`src/rtl/keypad_scanner_if.sv`:
```
`default_nettype none
// +--------------------------------------------------------------------+
// | keypad_scanner_if : keypad matrix lines and debounced key outputs  |
// | Revision 1.0                                                       |
// +--------------------------------------------------------------------+
interface keypad_scanner_if;
  logic [3:0] row_n;
  logic [3:0] col_n;
  logic [3:0] key_code;
  logic       key_valid;
  logic       key_held;
  logic       multi_key;

  modport master (
    input  row_n,
    output col_n,
    output key_code,
    output key_valid,
    output key_held,
    output multi_key
  );

  modport slave (
    output row_n,
    input  col_n,
    input  key_code,
    input  key_valid,
    input  key_held,
    input  multi_key
  );
endinterface
`default_nettype wire

```
`src/rtl/keypad_scanner.sv`:
```
`default_nettype none
// +--------------------------------------------------------------------+
// | keypad_scanner : 4x4 matrix scan with frame-based debounce         |
// | Revision 1.0                                                       |
// +--------------------------------------------------------------------+
module keypad_scanner #(
  parameter int SCAN_BITS       = 17,
  parameter int DEBOUNCE_FRAMES = 4
) (
  input  logic              clk,
  input  logic              rst,
  keypad_scanner_if.master  kp_io
);

  localparam logic [3:0]           D_CNT    = 4'(DEBOUNCE_FRAMES);
  localparam logic [SCAN_BITS-1:0] DWELL_ONE = {{(SCAN_BITS-1){1'b0}}, 1'b1};

  typedef enum logic [1:0] {
    IDLE    = 2'd0,
    CAND    = 2'd1,
    PRESSED = 2'd2
  } state_t;

  logic [3:0]           row_meta_q;
  logic [3:0]           row_sync_q;
  logic [SCAN_BITS-1:0] dwell_q;
  logic [1:0]           col_idx_q;
  logic [1:0]           col_idx_d;
  logic [3:0]           col_n_q;
  logic [15:0]          frame_q;
  logic [15:0]          frame_d;
  state_t               state_q;
  state_t               state_d;
  logic [3:0]           cnt_q;
  logic [3:0]           cnt_d;
  logic [3:0]           cand_q;
  logic [3:0]           cand_d;
  logic [3:0]           key_code_q;
  logic [3:0]           key_code_d;
  logic                 key_held_q;
  logic                 key_held_d;
  logic                 key_valid_q;
  logic                 key_valid_d;
  logic                 multi_q;
  logic                 multi_d;

  logic                 last_dwell;
  logic                 frame_end;
  logic [4:0]           pop;
  logic [3:0]           single_code;
  logic                 is_single;
  logic                 held_seen;

  assign last_dwell = &dwell_q;
  assign frame_end  = last_dwell && (col_idx_q == 2'd3);
  assign col_idx_d  = last_dwell ? col_idx_q + 2'd1 : col_idx_q;

  // Image bit {col,row}; the frame-end classification sees column 3 via frame_d.
  always_comb begin
    frame_d = frame_q;
    if (last_dwell) begin
      frame_d[{col_idx_q, 2'b00} +: 4] = ~row_sync_q;
    end
  end

  always_comb begin
    pop         = 5'd0;
    single_code = 4'd0;
    for (int i = 0; i < 16; i++) begin
      if (frame_d[i]) begin
        pop         = pop + 5'd1;
        single_code = {i[1:0], i[3:2]};
      end
    end
  end

  assign is_single = (pop == 5'd1);
  assign held_seen = frame_d[{key_code_q[1:0], key_code_q[3:2]}];

  always_comb begin
    state_d     = state_q;
    cnt_d       = cnt_q;
    cand_d      = cand_q;
    key_code_d  = key_code_q;
    key_held_d  = key_held_q;
    key_valid_d = 1'b0;
    multi_d     = multi_q;
    if (frame_end) begin
      multi_d = (pop >= 5'd2);
      case (state_q)
        IDLE: begin
          if (is_single) begin
            cand_d = single_code;
            cnt_d  = 4'd1;
            if (D_CNT == 4'd1) begin
              state_d     = PRESSED;
              cnt_d       = 4'd0;
              key_code_d  = single_code;
              key_held_d  = 1'b1;
              key_valid_d = 1'b1;
            end else begin
              state_d = CAND;
            end
          end
        end
        CAND: begin
          if (!is_single) begin
            state_d = IDLE;
            cnt_d   = 4'd0;
          end else if (single_code == cand_q) begin
            cnt_d = cnt_q + 4'd1;
            if ((cnt_q + 4'd1) == D_CNT) begin
              state_d     = PRESSED;
              cnt_d       = 4'd0;
              key_code_d  = cand_q;
              key_held_d  = 1'b1;
              key_valid_d = 1'b1;
            end
          end else begin
            cand_d = single_code;
            cnt_d  = 4'd1;
          end
        end
        PRESSED: begin
          // Extra keys joining a held key never retrigger; only absence counts.
          if (held_seen) begin
            cnt_d = 4'd0;
          end else begin
            cnt_d = cnt_q + 4'd1;
            if ((cnt_q + 4'd1) == D_CNT) begin
              state_d    = IDLE;
              cnt_d      = 4'd0;
              key_held_d = 1'b0;
            end
          end
        end
        default: begin
          state_d = IDLE;
          cnt_d   = 4'd0;
        end
      endcase
    end
  end

  always_ff @(posedge clk or posedge rst) begin
    if (rst) begin
      row_meta_q  <= 4'b1111;
      row_sync_q  <= 4'b1111;
      dwell_q     <= '0;
      col_idx_q   <= 2'd0;
      col_n_q     <= 4'b1110;
      frame_q     <= 16'd0;
      state_q     <= IDLE;
      cnt_q       <= 4'd0;
      cand_q      <= 4'd0;
      key_code_q  <= 4'd0;
      key_held_q  <= 1'b0;
      key_valid_q <= 1'b0;
      multi_q     <= 1'b0;
    end else begin
      row_meta_q  <= kp_io.row_n;
      row_sync_q  <= row_meta_q;
      dwell_q     <= dwell_q + DWELL_ONE;
      col_idx_q   <= col_idx_d;
      col_n_q     <= ~(4'b0001 << col_idx_d);
      frame_q     <= frame_d;
      state_q     <= state_d;
      cnt_q       <= cnt_d;
      cand_q      <= cand_d;
      key_code_q  <= key_code_d;
      key_held_q  <= key_held_d;
      key_valid_q <= key_valid_d;
      multi_q     <= multi_d;
    end
  end

  assign kp_io.col_n     = col_n_q;
  assign kp_io.key_code  = key_code_q;
  assign kp_io.key_valid = key_valid_q;
  assign kp_io.key_held  = key_held_q;
  assign kp_io.multi_key = multi_q;

endmodule
`default_nettype wire

```
`src/flat_wrapper.sv`:
```
// flat-port wrapper written by rule: the top's interface ports become plain ports
module keypad_scanner_flat 
#(
  parameter int SCAN_BITS       = 17,
  parameter int DEBOUNCE_FRAMES = 4
)
  (clk, rst, kp_io_row_n, kp_io_col_n, kp_io_key_code, kp_io_key_valid, kp_io_key_held, kp_io_multi_key);
  keypad_scanner_if kp_io_i ();
  input  logic clk;
  input  logic rst;
  input wire logic [$bits(kp_io_i.row_n)-1:0] kp_io_row_n;
  output wire logic [$bits(kp_io_i.col_n)-1:0] kp_io_col_n;
  output wire logic [$bits(kp_io_i.key_code)-1:0] kp_io_key_code;
  output wire logic [$bits(kp_io_i.key_valid)-1:0] kp_io_key_valid;
  output wire logic [$bits(kp_io_i.key_held)-1:0] kp_io_key_held;
  output wire logic [$bits(kp_io_i.multi_key)-1:0] kp_io_multi_key;
  assign kp_io_i.row_n = kp_io_row_n;
  assign kp_io_col_n = kp_io_i.col_n;
  assign kp_io_key_code = kp_io_i.key_code;
  assign kp_io_key_valid = kp_io_i.key_valid;
  assign kp_io_key_held = kp_io_i.key_held;
  assign kp_io_multi_key = kp_io_i.multi_key;
  keypad_scanner #(.SCAN_BITS(SCAN_BITS), .DEBOUNCE_FRAMES(DEBOUNCE_FRAMES)) u_core (.clk(clk), .rst(rst), .kp_io(kp_io_i));
endmodule
```
`config.mk`:
```
export PLATFORM = asap7
export DESIGN_NAME = keypad_scanner_flat
export DESIGN_NICKNAME = d
export VERILOG_FILES = /design/src/rtl/keypad_scanner_if.sv /design/src/rtl/keypad_scanner.sv /design/src/flat_wrapper.sv
export SDC_FILE = /design/constraint.sdc
export NUM_CORES = 1
export LEC_CHECK = 0
export ABC_AREA = 1
export BUFFER_PORTS_ARGS = -buffer_cell BUFx4_ASAP7_75t_R
export CAP_MARGIN = 0
export CORE_UTILIZATION = 50
export CORNER = WC
export CTS_CLUSTER_SIZE = 14
export DETAILED_ROUTE_END_ITERATION = 7
export PLACE_DENSITY_LB_ADDON = 0.25
export SETUP_SLACK_MARGIN = 15.0
export SKIP_CTS_REPAIR_TIMING = 1
export SYNTH_ARGS = -nofsm -noshare
export SYNTH_HDL_FRONTEND = slang
export SYNTH_SLANG_ARGS = --single-unit
```
`constraint.sdc`:
```
# times in ps, capacitances in fF
create_clock -name clk -period 2610 [get_ports clk]
set_clock_uncertainty 10 [all_clocks]
set_input_delay 261 -clock clk [delete_from_list [all_inputs] [get_ports clk]]
set_output_delay 261 -clock clk [all_outputs]
set_load 1 [all_outputs]
```
==> metrics.yaml, run 1 <==
placement:
  dpl.hpwl_um: 812
  port_buffers: 16
  place_congestion: 0.582
  post-place-ws_ps: 924
  dpl_cell_area_um2: 68.8
synth:
  synth_compound_area_frac: 0.212
  yosysTopAreaCellShare: 0.387
  synth_comb_area_leader: "simple AND/OR/NAND/NOR gates"
  synthAdderAreaFrac: 0.0205
  syn_avg_cell_area_um2: 0.138
  yosysSeqAreaShare: 0.387
  ys_seq_elements: 64
  synthFlopType: "DFFASRHQNx1"
  synth_area_leaders: "DFFASRHQNx1, OAI21x1, NAND2x1"
  netlist_instances: 454
  synth_simple_gate_area_share: 0.253
  async_reset_ff_frac: 1.00
  synthesis.area_um2: 62.7
  ys_warn_count: 1
  yosysTopAreaCell: "DFFASRHQNx1"
  synthXorXnorAreaFrac: 0.0511
  synth_cell_types: 35
routing:
  dr.pass1.iters: 3
  drcViolationCount: 0
  vias: 3895
  viasPerCell: 6.22
  wl_per_cell_um: 1.64
  detail-route-antenna-nets: 0
  drt-total-wl_mm: 1.03
  first_iter_violations: 30
clocking:
  cts.clk_slew.worst_paths_ps: 33
  clockRootBuffer: "BUFx4"
  clockBufferDepth: 2
  clock_latency_ps: 92
  cts_tree: "done"
  numCtsBuffers: 9
  htreeDepth: 3
  clkSinkCount: 64
job:
  drv_cap: 0
finish:
  fillers: 660
  multi_input_area_um2: 33.6
  nNetsFinal: 550
  mostFrequentLayoutCell: "INVx1"
  syn_to_final_growth_pct: 12.5
  seqCellArea_um2: 24.3
  drive_above_1_share: 0.182
  final_cell_area_um2: 70.6
  layout_common_cells: "INVx1, DFFASRHQNx1, TIEHIx1"
  diodes: 0
timing:
  fin_crit_sh: 0.650
  final_max_slew_viol_count: 0
  setup_viol: 0
  max-slew-margin-rel: 0.331
  finalSetupTns_ps: 0
  rsz0062_at_grt: "false"
  final.min_clock_period_ps: 1696
  worst_slack_ps: 914
  tightest_slew_ps: 214
  finalHoldViolCount: 0
  max_freq_mhz: 590
global_routing:
  gr-total-overflow: 0
  grt_pass1_vias: 3759
  grtUsageTotal: 0.0764
  grt_max_degree: 37
  grt_pass1_wl_mm: 1.73
pwr:
  pwr-share-comb: 0.062
  switching_share: 0.290
  pwr-share-seq: 0.418
  p_per_area_nw_per_um2: 472
  p_int_mw: 0.0229
  p_switching_mw: 0.00966
  p_leak_nw: 804
  ir_drop_v: 0.000387
  p_clk_frac: 0.519
  p_total_mw: 0.0334
floorplan:
  core_area_um2: 123
  placementRows: 41
  dieArea_um2: 174
  start_util: 0.509
  ios: 17
  die_x_um: 13.2
  die_y_um: 13.2
setup_path:
  start_kind: "flip-flop"
  cp_data_arrival_time_ps: 1748
  required_ps: 2662
  max_stage_delay_ps: 165
  crit_path_end_kind: "flip-flop"
  path_class: "reg2reg"
  crit_path_top_delay_cell: "FAx1"
  r2r_cells: 31
  crit_path_max_fanout: 11
hold_path:
  min_path_cells: 1
  hp-class: "reg2reg"
outcome:
  outcome: "completed"
[cells in the mapped netlist, types with 3 or more instances]
master and instances:
FAx1 5, DFFASRHQNx1 64, XOR2x2 18, BUFx6f 3, AND2x2 9, OAI21x1 41, INVx2 3, NAND3x1 16
OAI22x1 3, AOI22x1 3, AOI21x1 27, OA21x2 11, NAND2x2 9, NOR2x2 5, NOR2x1 44, AO21x1 34
NOR3x1 6, AND3x1 6, INVx1 82, NAND2x1 45
[metal layers]
layer,GRT usage,share of wire,vias to the layer above,wire length (um)
M6,0,0,0,0
M4,0.0181,0.062,20,64
M7,0,0,-,0
M3,0.167,0.55,151,561
M1,-,-,1533,-
M2,0.160,0.36,2191,374
M5,0.0269,0.023,0,24
[flip-flops by register name, indices dropped and copies added, names as in the netlist]
name and flops:
u_core.cand_q 4, u_core.col_idx_q 2, u_core.kp_io.key_valid 1, u_core.kp_io.col_n 4, u_core.kp_io.key_held 1, u_core.kp_io.multi_key 1, u_core.kp_io.key_code 4, u_core.row_sync_q 4
u_core.row_meta_q 4, u_core.dwell_q 17, u_core.frame_q 16, u_core.cnt_q 4, u_core.state_q 2
[worst paths after layout]
check / start / endpoint / slack [ps]
worst min register to register: u_core.row_meta_q[3]$_DFF_PP1_ / u_core.row_sync_q[3]$_DFF_PP1_ / 54
min in group asynchronous: rst / u_core.cand_q[1]$_DFFE_PP0P_ / 205
worst max-delay path: u_core.dwell_q[0]$_DFF_PP0_ / u_core.state_q[0]$_DFFE_PP0P_ / 914
max in group asynchronous: rst / u_core.kp_io.col_n[1]$_DFF_PP1_ / 2133
worst max register to register: u_core.dwell_q[0]$_DFF_PP0_ / u_core.state_q[0]$_DFFE_PP0P_ / 914
worst min-delay path: u_core.row_meta_q[3]$_DFF_PP1_ / u_core.row_sync_q[3]$_DFF_PP1_ / 54
[cell families (layout without fill, tap and decap cells)]
kind of cell | count (synthesis) | in the layout
fa+ha+maj | 7 | 7
flops | 64 | 64
xor+xnor | 20 | 20
simple gates | 148 | 148
buf+inv | 93 | 120
compound gates | 121 | 121
other cells | 1 | 64
[power by group through the flow]
stage / sequential (mW) / combinational, mW / clock (mW)
2_1_floorplan: 0.0143 / 0.00172 / 0
3_5_place_dp: 0.0144 / 0.00207 / 0
6_report: 0.0140 / 0.00208 / 0.0173
3_3_place_gp: 0.0144 / 0.00206 / 0
4_1_cts: 0.0140 / 0.00207 / 0.0177
5_1_grt: 0.0139 / 0.00221 / 0.0185
[cell type report]
cell class                      count  area share
Clock buffer                       13      0.0219
Inverter                           87      0.0564
Tap cell                           82      0.0339
Sequential cell                    64       0.344
Timing Repair Buffer               17      0.0242
Tie cell                           64      0.0397
Multi-Input combinational cell    296       0.476
Clock inverter                      3     0.00392
[stage by stage]
step	hold WS, ps	instances	util
2_1_floorplan	57.2	517	-
3_3_place_gp	57.4	610	0.558
3_5_place_dp	57.8	610	0.558
4_1_cts	53.9	626	0.573
5_1_grt	58.1	626	0.573
6_report	53.8	626	0.573
[worst max-delay path, delay by kind of cell, from the launching register on]
| kind | cells | cell delay [ps] |
|---|---|---|
| compound gates | 6 | 204 |
| xor+xnor | 4 | 193 |
| fa+ha+maj | 4 | 420 |
| buf+inv | 4 | 150 |
| flops | 1 | 111 |
| simple gates | 13 | 571 |
Power figures use the tool's default switching activity.
==> run 2: changes to the inputs <==
==> constraint.sdc (replaced) <==
# times in ps, capacitances in fF
create_clock -name clk -period 1420 [get_ports clk]
set_clock_uncertainty 10 [all_clocks]
set_input_delay 142 -clock clk [delete_from_list [all_inputs] [get_ports clk]]
set_output_delay 142 -clock clk [all_outputs]
set_load 1 [all_outputs]
==> metrics.yaml, run 2 (synthesized netlist as in run 1, its figures left out) <==
outcome:
  outcome: "completed"
placement:
  port_buffers: 16  # unchanged
  dpl_cell_area_um2: 70.7  # +2.7%
  dpl.hpwl_um: 784  # -3.5%
  place_congestion: 0.542  # -6.9%
  dpl.cell_count: 635  # +4.1%
finish:
  final_cell_area_um2: 74.2  # +5.2%
  fillers: 681  # +3.2%
  drive_above_1_share: 0.250  # +0.0680
  diodes: 0  # unchanged
  layout_common_cells: "INVx1, DFFASRHQNx1, TIEHIx1"
  mostFrequentLayoutCell: "INVx1"
  regMostFlops: "u_core.dwell_q"
  nNetsFinal: 595  # +8.2%
  syn_to_final_growth_pct: 18.3
  stdcell_count: 670  # +7.0%
  largest_reg_flops: 17  # unchanged
  reg.largest.list: "u_core.dwell_q (17), u_core.frame_q (16)"
clocking:
  cts.clk_slew.worst_paths_ps: 35  # +2 ps
  clockRootBuffer: "BUFx4"
  cts_tree: "done"
  clkSinkCount: 64  # unchanged
  clock_latency_ps: 93  # about the same
  htreeDepth: 3  # unchanged
  numCtsBuffers: 9  # unchanged
  clockBufferDepth: 2  # unchanged
floorplan:
  die_x_um: 13.2  # unchanged
  die_y_um: 13.2  # unchanged
  core_area_um2: 123  # unchanged
  dieArea_um2: 174  # unchanged
  start_util: 0.509  # unchanged
  ios: 17  # unchanged
  placementRows: 41  # unchanged
timing:
  tightest_slew_ps: 217  # +3.38 ps
  finalHoldViolCount: 0  # unchanged
  final_max_slew_viol_count: 0  # unchanged
  rsz0062_at_grt: "true"
  max_freq_mhz: 721  # +22%
  max-slew-margin-rel: 0.320  # -0.0105
  fin_crit_sh: 0.977  # +0.327
  holdWs_ps: 49.0  # -4.76 ps
  final.min_clock_period_ps: 1387  # -309 ps
  setup_viol: 0  # unchanged
routing:
  drcViolationCount: 0  # unchanged
  first_iter_violations: 60  # +100%
  dr.pass1.iters: 3  # unchanged
  vias: 4069  # +4.5%
  wl_per_cell_um: 1.53  # -6.3%
  detail-route-antenna-nets: 0  # unchanged
  drt-total-wl_mm: 1.03  # +0.29%
  viasPerCell: 6.07  # -2.4%
setup_path:
  crit_path_end_kind: "flip-flop"
  max_stage_delay_ps: 97  # -67 ps
  crit_path_max_fanout: 6  # -5
  required_ps: 1471  # -1191 ps
  path_class: "reg2reg"
  crit_path_top_delay_cell: "DFFASRHQNx1"
  start_kind: "flip-flop"
  cp_data_arrival_time_ps: 1438  # -310 ps
pwr:
  ir_drop_v: 0.000780  # +100%
  p_per_area_nw_per_um2: 818  # +73%
  p_leak_nw: 901  # +12%
global_routing:
  grt_pass1_vias: 3848  # +2.4%
  gr-total-overflow: 0  # unchanged
  grtUsageTotal: 0.0757  # -0.000675
  grt_pass1_wl_mm: 1.73  # -0.40%
  grt_max_degree: 45  # +22%
job:
  drv_cap: 0  # unchanged
hold_path:
  hp-class: "in2reg"
run 2: cell count changes in the layout (fill, tap and decap cells not counted), sizes merged:
cell,previous run,this run
BUF,30,74
run 2: through the flow:
step / setup slack [ps] / power [mW] / setup TNS, ps / util
CTS: -71.4 / 0.0614 / -776 / 0.588
floorplan: -131 / 0.0289 / -1795 / -
global placement: -40.1 / 0.0296 / -360 / 0.574
finish: 32.8 / 0.0607 / 0 / 0.603
global route: -26.7 / 0.0630 / -315 / 0.603
detailed placement: -66.4 / 0.0296 / -686 / 0.574
run 2: critical path: cells and delay by family (launching register included):
kind	cells	cell delay (ps)
AND/OR/NAND/NOR	13	454
adder cells (fa/ha/maj)	4	262
AO/OA/AOI/OAI	7	218
XOR/XNOR	4	186
buffers and inverters	3	120
flip-flops	1	97
run 2: power by group:
group,leakage (nW),internal [mW],switching (mW)
registers,128,0.0253,0.000166
clock network,31.2,0.0163,0.0155
logic,741,0.000471,0.00216
total,901,0.0420,0.0179
run 2: routing by layer:
layer	global-route usage	part of all wire	vias up	wire length, um
M7	0	0	-	0
M6	0	0	0	0
M2	0.168	0.38	2297	387
M4	0.0188	0.063	19	65
M1	-	-	1622	-
M5	0.0267	0.022	0	23
M3	0.157	0.54	131	551
run 2: area by class of cell:
class,instances,area [um2],area share
timing repair buffer,62,5.13,0.0691
clock inverter,3,0.277,0.00373
clock buffer,12,1.50,0.0202
inverter,87,4.01,0.0540
tie,64,2.80,0.0377
tap,82,2.39,0.0322
multi-input combinational,296,33.9,0.456
sequential,64,24.3,0.327
run 2: path summary, 6_finish.rpt:
| kind | end | slack [ps] | from | depth (start not counted) |
|---|---|---|---|---|
| setup / recovery | u_core.kp_io.key_code[1]$_DFFE_PP0P_ | 33 | u_core.dwell_q[5]$_DFF_PP0_ | 31 |
| hold / removal | u_core.row_meta_q[3]$_DFF_PP1_ | 49 | kp_io_row_n[3] | 1 |
| setup reg to reg | u_core.kp_io.key_code[1]$_DFFE_PP0P_ | 33 | u_core.dwell_q[5]$_DFF_PP0_ | 31 |
| hold reg to reg | u_core.row_sync_q[1]$_DFF_PP1_ | 52 | u_core.row_meta_q[1]$_DFF_PP1_ | 1 |
| max in group asynchronous | u_core.kp_io.col_n[2]$_DFF_PP1_ | 1075 | rst | 3 |
| min in group asynchronous | u_core.kp_io.key_valid$_DFF_PP0_ | 98 | rst | 2 |
==> run 3: changes to the inputs <==
--- a/config.mk
+++ b/config.mk
@@ -6,12 +6,12 @@
 export NUM_CORES = 1
 export LEC_CHECK = 0
 export ABC_AREA = 1
-export BUFFER_PORTS_ARGS = -buffer_cell BUFx4_ASAP7_75t_R
 export CAP_MARGIN = 0
 export CORE_UTILIZATION = 50
 export CORNER = WC
 export CTS_CLUSTER_SIZE = 14
 export DETAILED_ROUTE_END_ITERATION = 7
+export DONT_BUFFER_PORTS = 1
 export PLACE_DENSITY_LB_ADDON = 0.25
 export SETUP_SLACK_MARGIN = 15.0
 export SKIP_CTS_REPAIR_TIMING = 1
==> metrics.yaml, run 3 (synthesized netlist as in run 1, its figures left out) <==
setup_path:
  regToRegSetupSlack_ps: 23  # -10 ps
  crit_path_top_delay_cell: "DFFASRHQNx1"
  max_stage_delay_ps: 98  # about the same
  crit_path_end_kind: "flip-flop"
  r2r_cells: 33  # +6.5%
  path_class: "reg2reg"
  startpoint: "u_core.dwell_q[5]$_DFF_PP0_"
  crit_path_max_fanout: 7  # +1
  r2r_start: "u_core.dwell_q[5]$_DFF_PP0_"
  reg2reg_to: "u_core.state_q[0]$_DFFE_PP0P_"
  cp-endpoint: "u_core.state_q[0]$_DFFE_PP0P_"
  required_ps: 1474  # +3 ps
  start_kind: "flip-flop"
  cp_data_arrival_time_ps: 1451  # +13 ps
global_routing:
  grt_pass1_vias: 3751  # -2.5%
  grt_max_degree: 34  # -24%
  grtUsageTotal: 0.0765  # +0.000771
  gr-total-overflow: 0  # unchanged
  grt_pass1_wl_mm: 1.72  # -0.23%
hold_path:
  hp-class: "in2reg"
  min_path_cells: 1  # unchanged
clocking:
  clockRootBuffer: "BUFx4"
  numCtsBuffers: 9  # unchanged
  cts_tree: "done"
  cts.clk_slew.worst_paths_ps: 35  # about the same
  clock_latency_ps: 94  # about the same
  clockBufferDepth: 2  # unchanged
  htreeDepth: 3  # unchanged
  clkSinkCount: 64  # unchanged
job:
  drv_cap: 0  # unchanged
routing:
  vias: 4163  # +2.3%
  wl_m3_um: 575  # +4.4%
  wl_per_cell_um: 1.59  # +3.9%
  detail-route-antenna-nets: 0  # unchanged
  dr.pass1.iters: 4  # +1
  drt-total-wl_mm: 1.07  # +3.9%
  wl_m2_um: 396  # +2.3%
  first_iter_violations: 40  # -33%
  viasPerCell: 6.21  # +2.3%
  drcViolationCount: 0  # unchanged
  wl_m4_um: 74  # +14%
finish:
  fillers: 597  # -12%
  final_cell_area_um2: 74.2  # about the same
  regMostFlops: "u_core.dwell_q"
  utilization: 0.602  # about the same
  layout_common_cells: "INVx1, DFFASRHQNx1, TIEHIx1"
  diodes: 0  # unchanged
  largest_reg_flops: 17  # unchanged
  reg.largest.list: "u_core.dwell_q (17), u_core.frame_q (16)"
  multi_input_area_um2: 34.1  # +0.60%
  stdcell_count: 670  # unchanged
  seqCellArea_um2: 24.3  # unchanged
  nNetsFinal: 594  # -0.17%
  mostFrequentLayoutCell: "INVx1"
  drive_above_1_share: 0.250  # unchanged
  syn_to_final_growth_pct: 18.2  # about the same
timing:
  finalHoldViolCount: 0  # unchanged
  rsz0062_at_grt: "true"
  setup_viol: 0  # unchanged
  final_max_slew_viol_count: 0  # unchanged
  fin_crit_sh: 0.984  # +0.00714
  final.min_clock_period_ps: 1397  # +10.1 ps
  tightest_slew_ps: 231  # +13.9 ps
  max_freq_mhz: 716  # -0.73%
  max-slew-margin-rel: 0.277  # -0.0436
floorplan:
  ios: 17  # unchanged
  dieArea_um2: 174  # unchanged
  die_x_um: 13.2  # unchanged
  core_area_um2: 123  # unchanged
  start_util: 0.509  # unchanged
  die_y_um: 13.2  # unchanged
  placementRows: 41  # unchanged
pwr:
  p_per_area_nw_per_um2: 807  # -1.3%
  ir_drop_v: 0.000725  # -7.0%
  p_leak_nw: 884  # -1.9%
placement:
  dpl.hpwl_um: 821  # +4.8%
  dpl_cell_area_um2: 69.0  # -2.3%
  port_buffers: 0  # -16
  dpl.cell_count: 619  # -2.5%
  place_congestion: 0.550  # +1.5%
outcome:
  outcome: "completed"
run 3: worst min path at each step:
stage / startpoint / slack [ps] / to
after CTS: kp_io_row_n[3] / 3 / u_core.row_meta_q[3]$_DFF_PP1_
after floorplan: u_core.row_meta_q[0]$_DFF_PP1_ / 57 / u_core.row_sync_q[0]$_DFF_PP1_
after global placement: u_core.row_meta_q[0]$_DFF_PP1_ / 59 / u_core.row_sync_q[0]$_DFF_PP1_
after global routing: kp_io_row_n[0] / 26 / u_core.row_meta_q[0]$_DFF_PP1_
final: kp_io_row_n[1] / 35 / u_core.row_meta_q[1]$_DFF_PP1_
after detailed placement: u_core.row_meta_q[0]$_DFF_PP1_ / 58 / u_core.row_sync_q[0]$_DFF_PP1_
run 3: where the power goes:
part	internal, mW	total [mW]	switching (mW)	leakage [nW]
Sequential	0.0252	0.0255	0.000171	128
Combinational	0.000339	0.00320	0.00214	726
Clock	0.0145	0.0311	0.0166	29.6
Total	0.0401	0.0599	0.0189	884
run 3: worst max-delay path: cells and delay by family, from the launching register on:
kind	cells	cell delay, ps
xor gates and xnor gates	4	187
adders and majority gates	4	266
and+or+nand+nor	13	379
DFF	1	98
buffers and inverters	4	164
AOI/OAI and AO/OA	8	258
run 3: area by class of cell:
type                            instances  area share
Multi-Input combinational cell        296       0.459
Sequential cell                        64       0.327
Timing Repair Buffer                   61      0.0635
Inverter                               87      0.0537
Tie cell                               64      0.0377
Tap cell                               82      0.0322
Clock buffer                           11      0.0175
Clock inverter                          5     0.00885
run 3: per-layer routing:
layer,vias to the layer above,track usage,part of all wire
M6,0,0,0
M4,23,0.0217,0.069
M2,2355,0.169,0.37
M5,0,0.0262,0.021
M1,1619,-,-
M3,166,0.158,0.54
M7,-,0,0
run 3: through the flow:
step	hold slack (ps)	TNS (ps)	worst slack [ps]	total power, mW
6_report	34.6	0	22.6	0.0599
5_1_grt	25.8	-231	-32.8	0.0622
4_1_cts	2.77	-862	-77.5	0.0602
3_5_place_dp	57.7	-735	-70.2	0.0292
3_3_place_gp	59.2	-337	-38.1	0.0292
2_1_floorplan	57.2	-1795	-131	0.0289
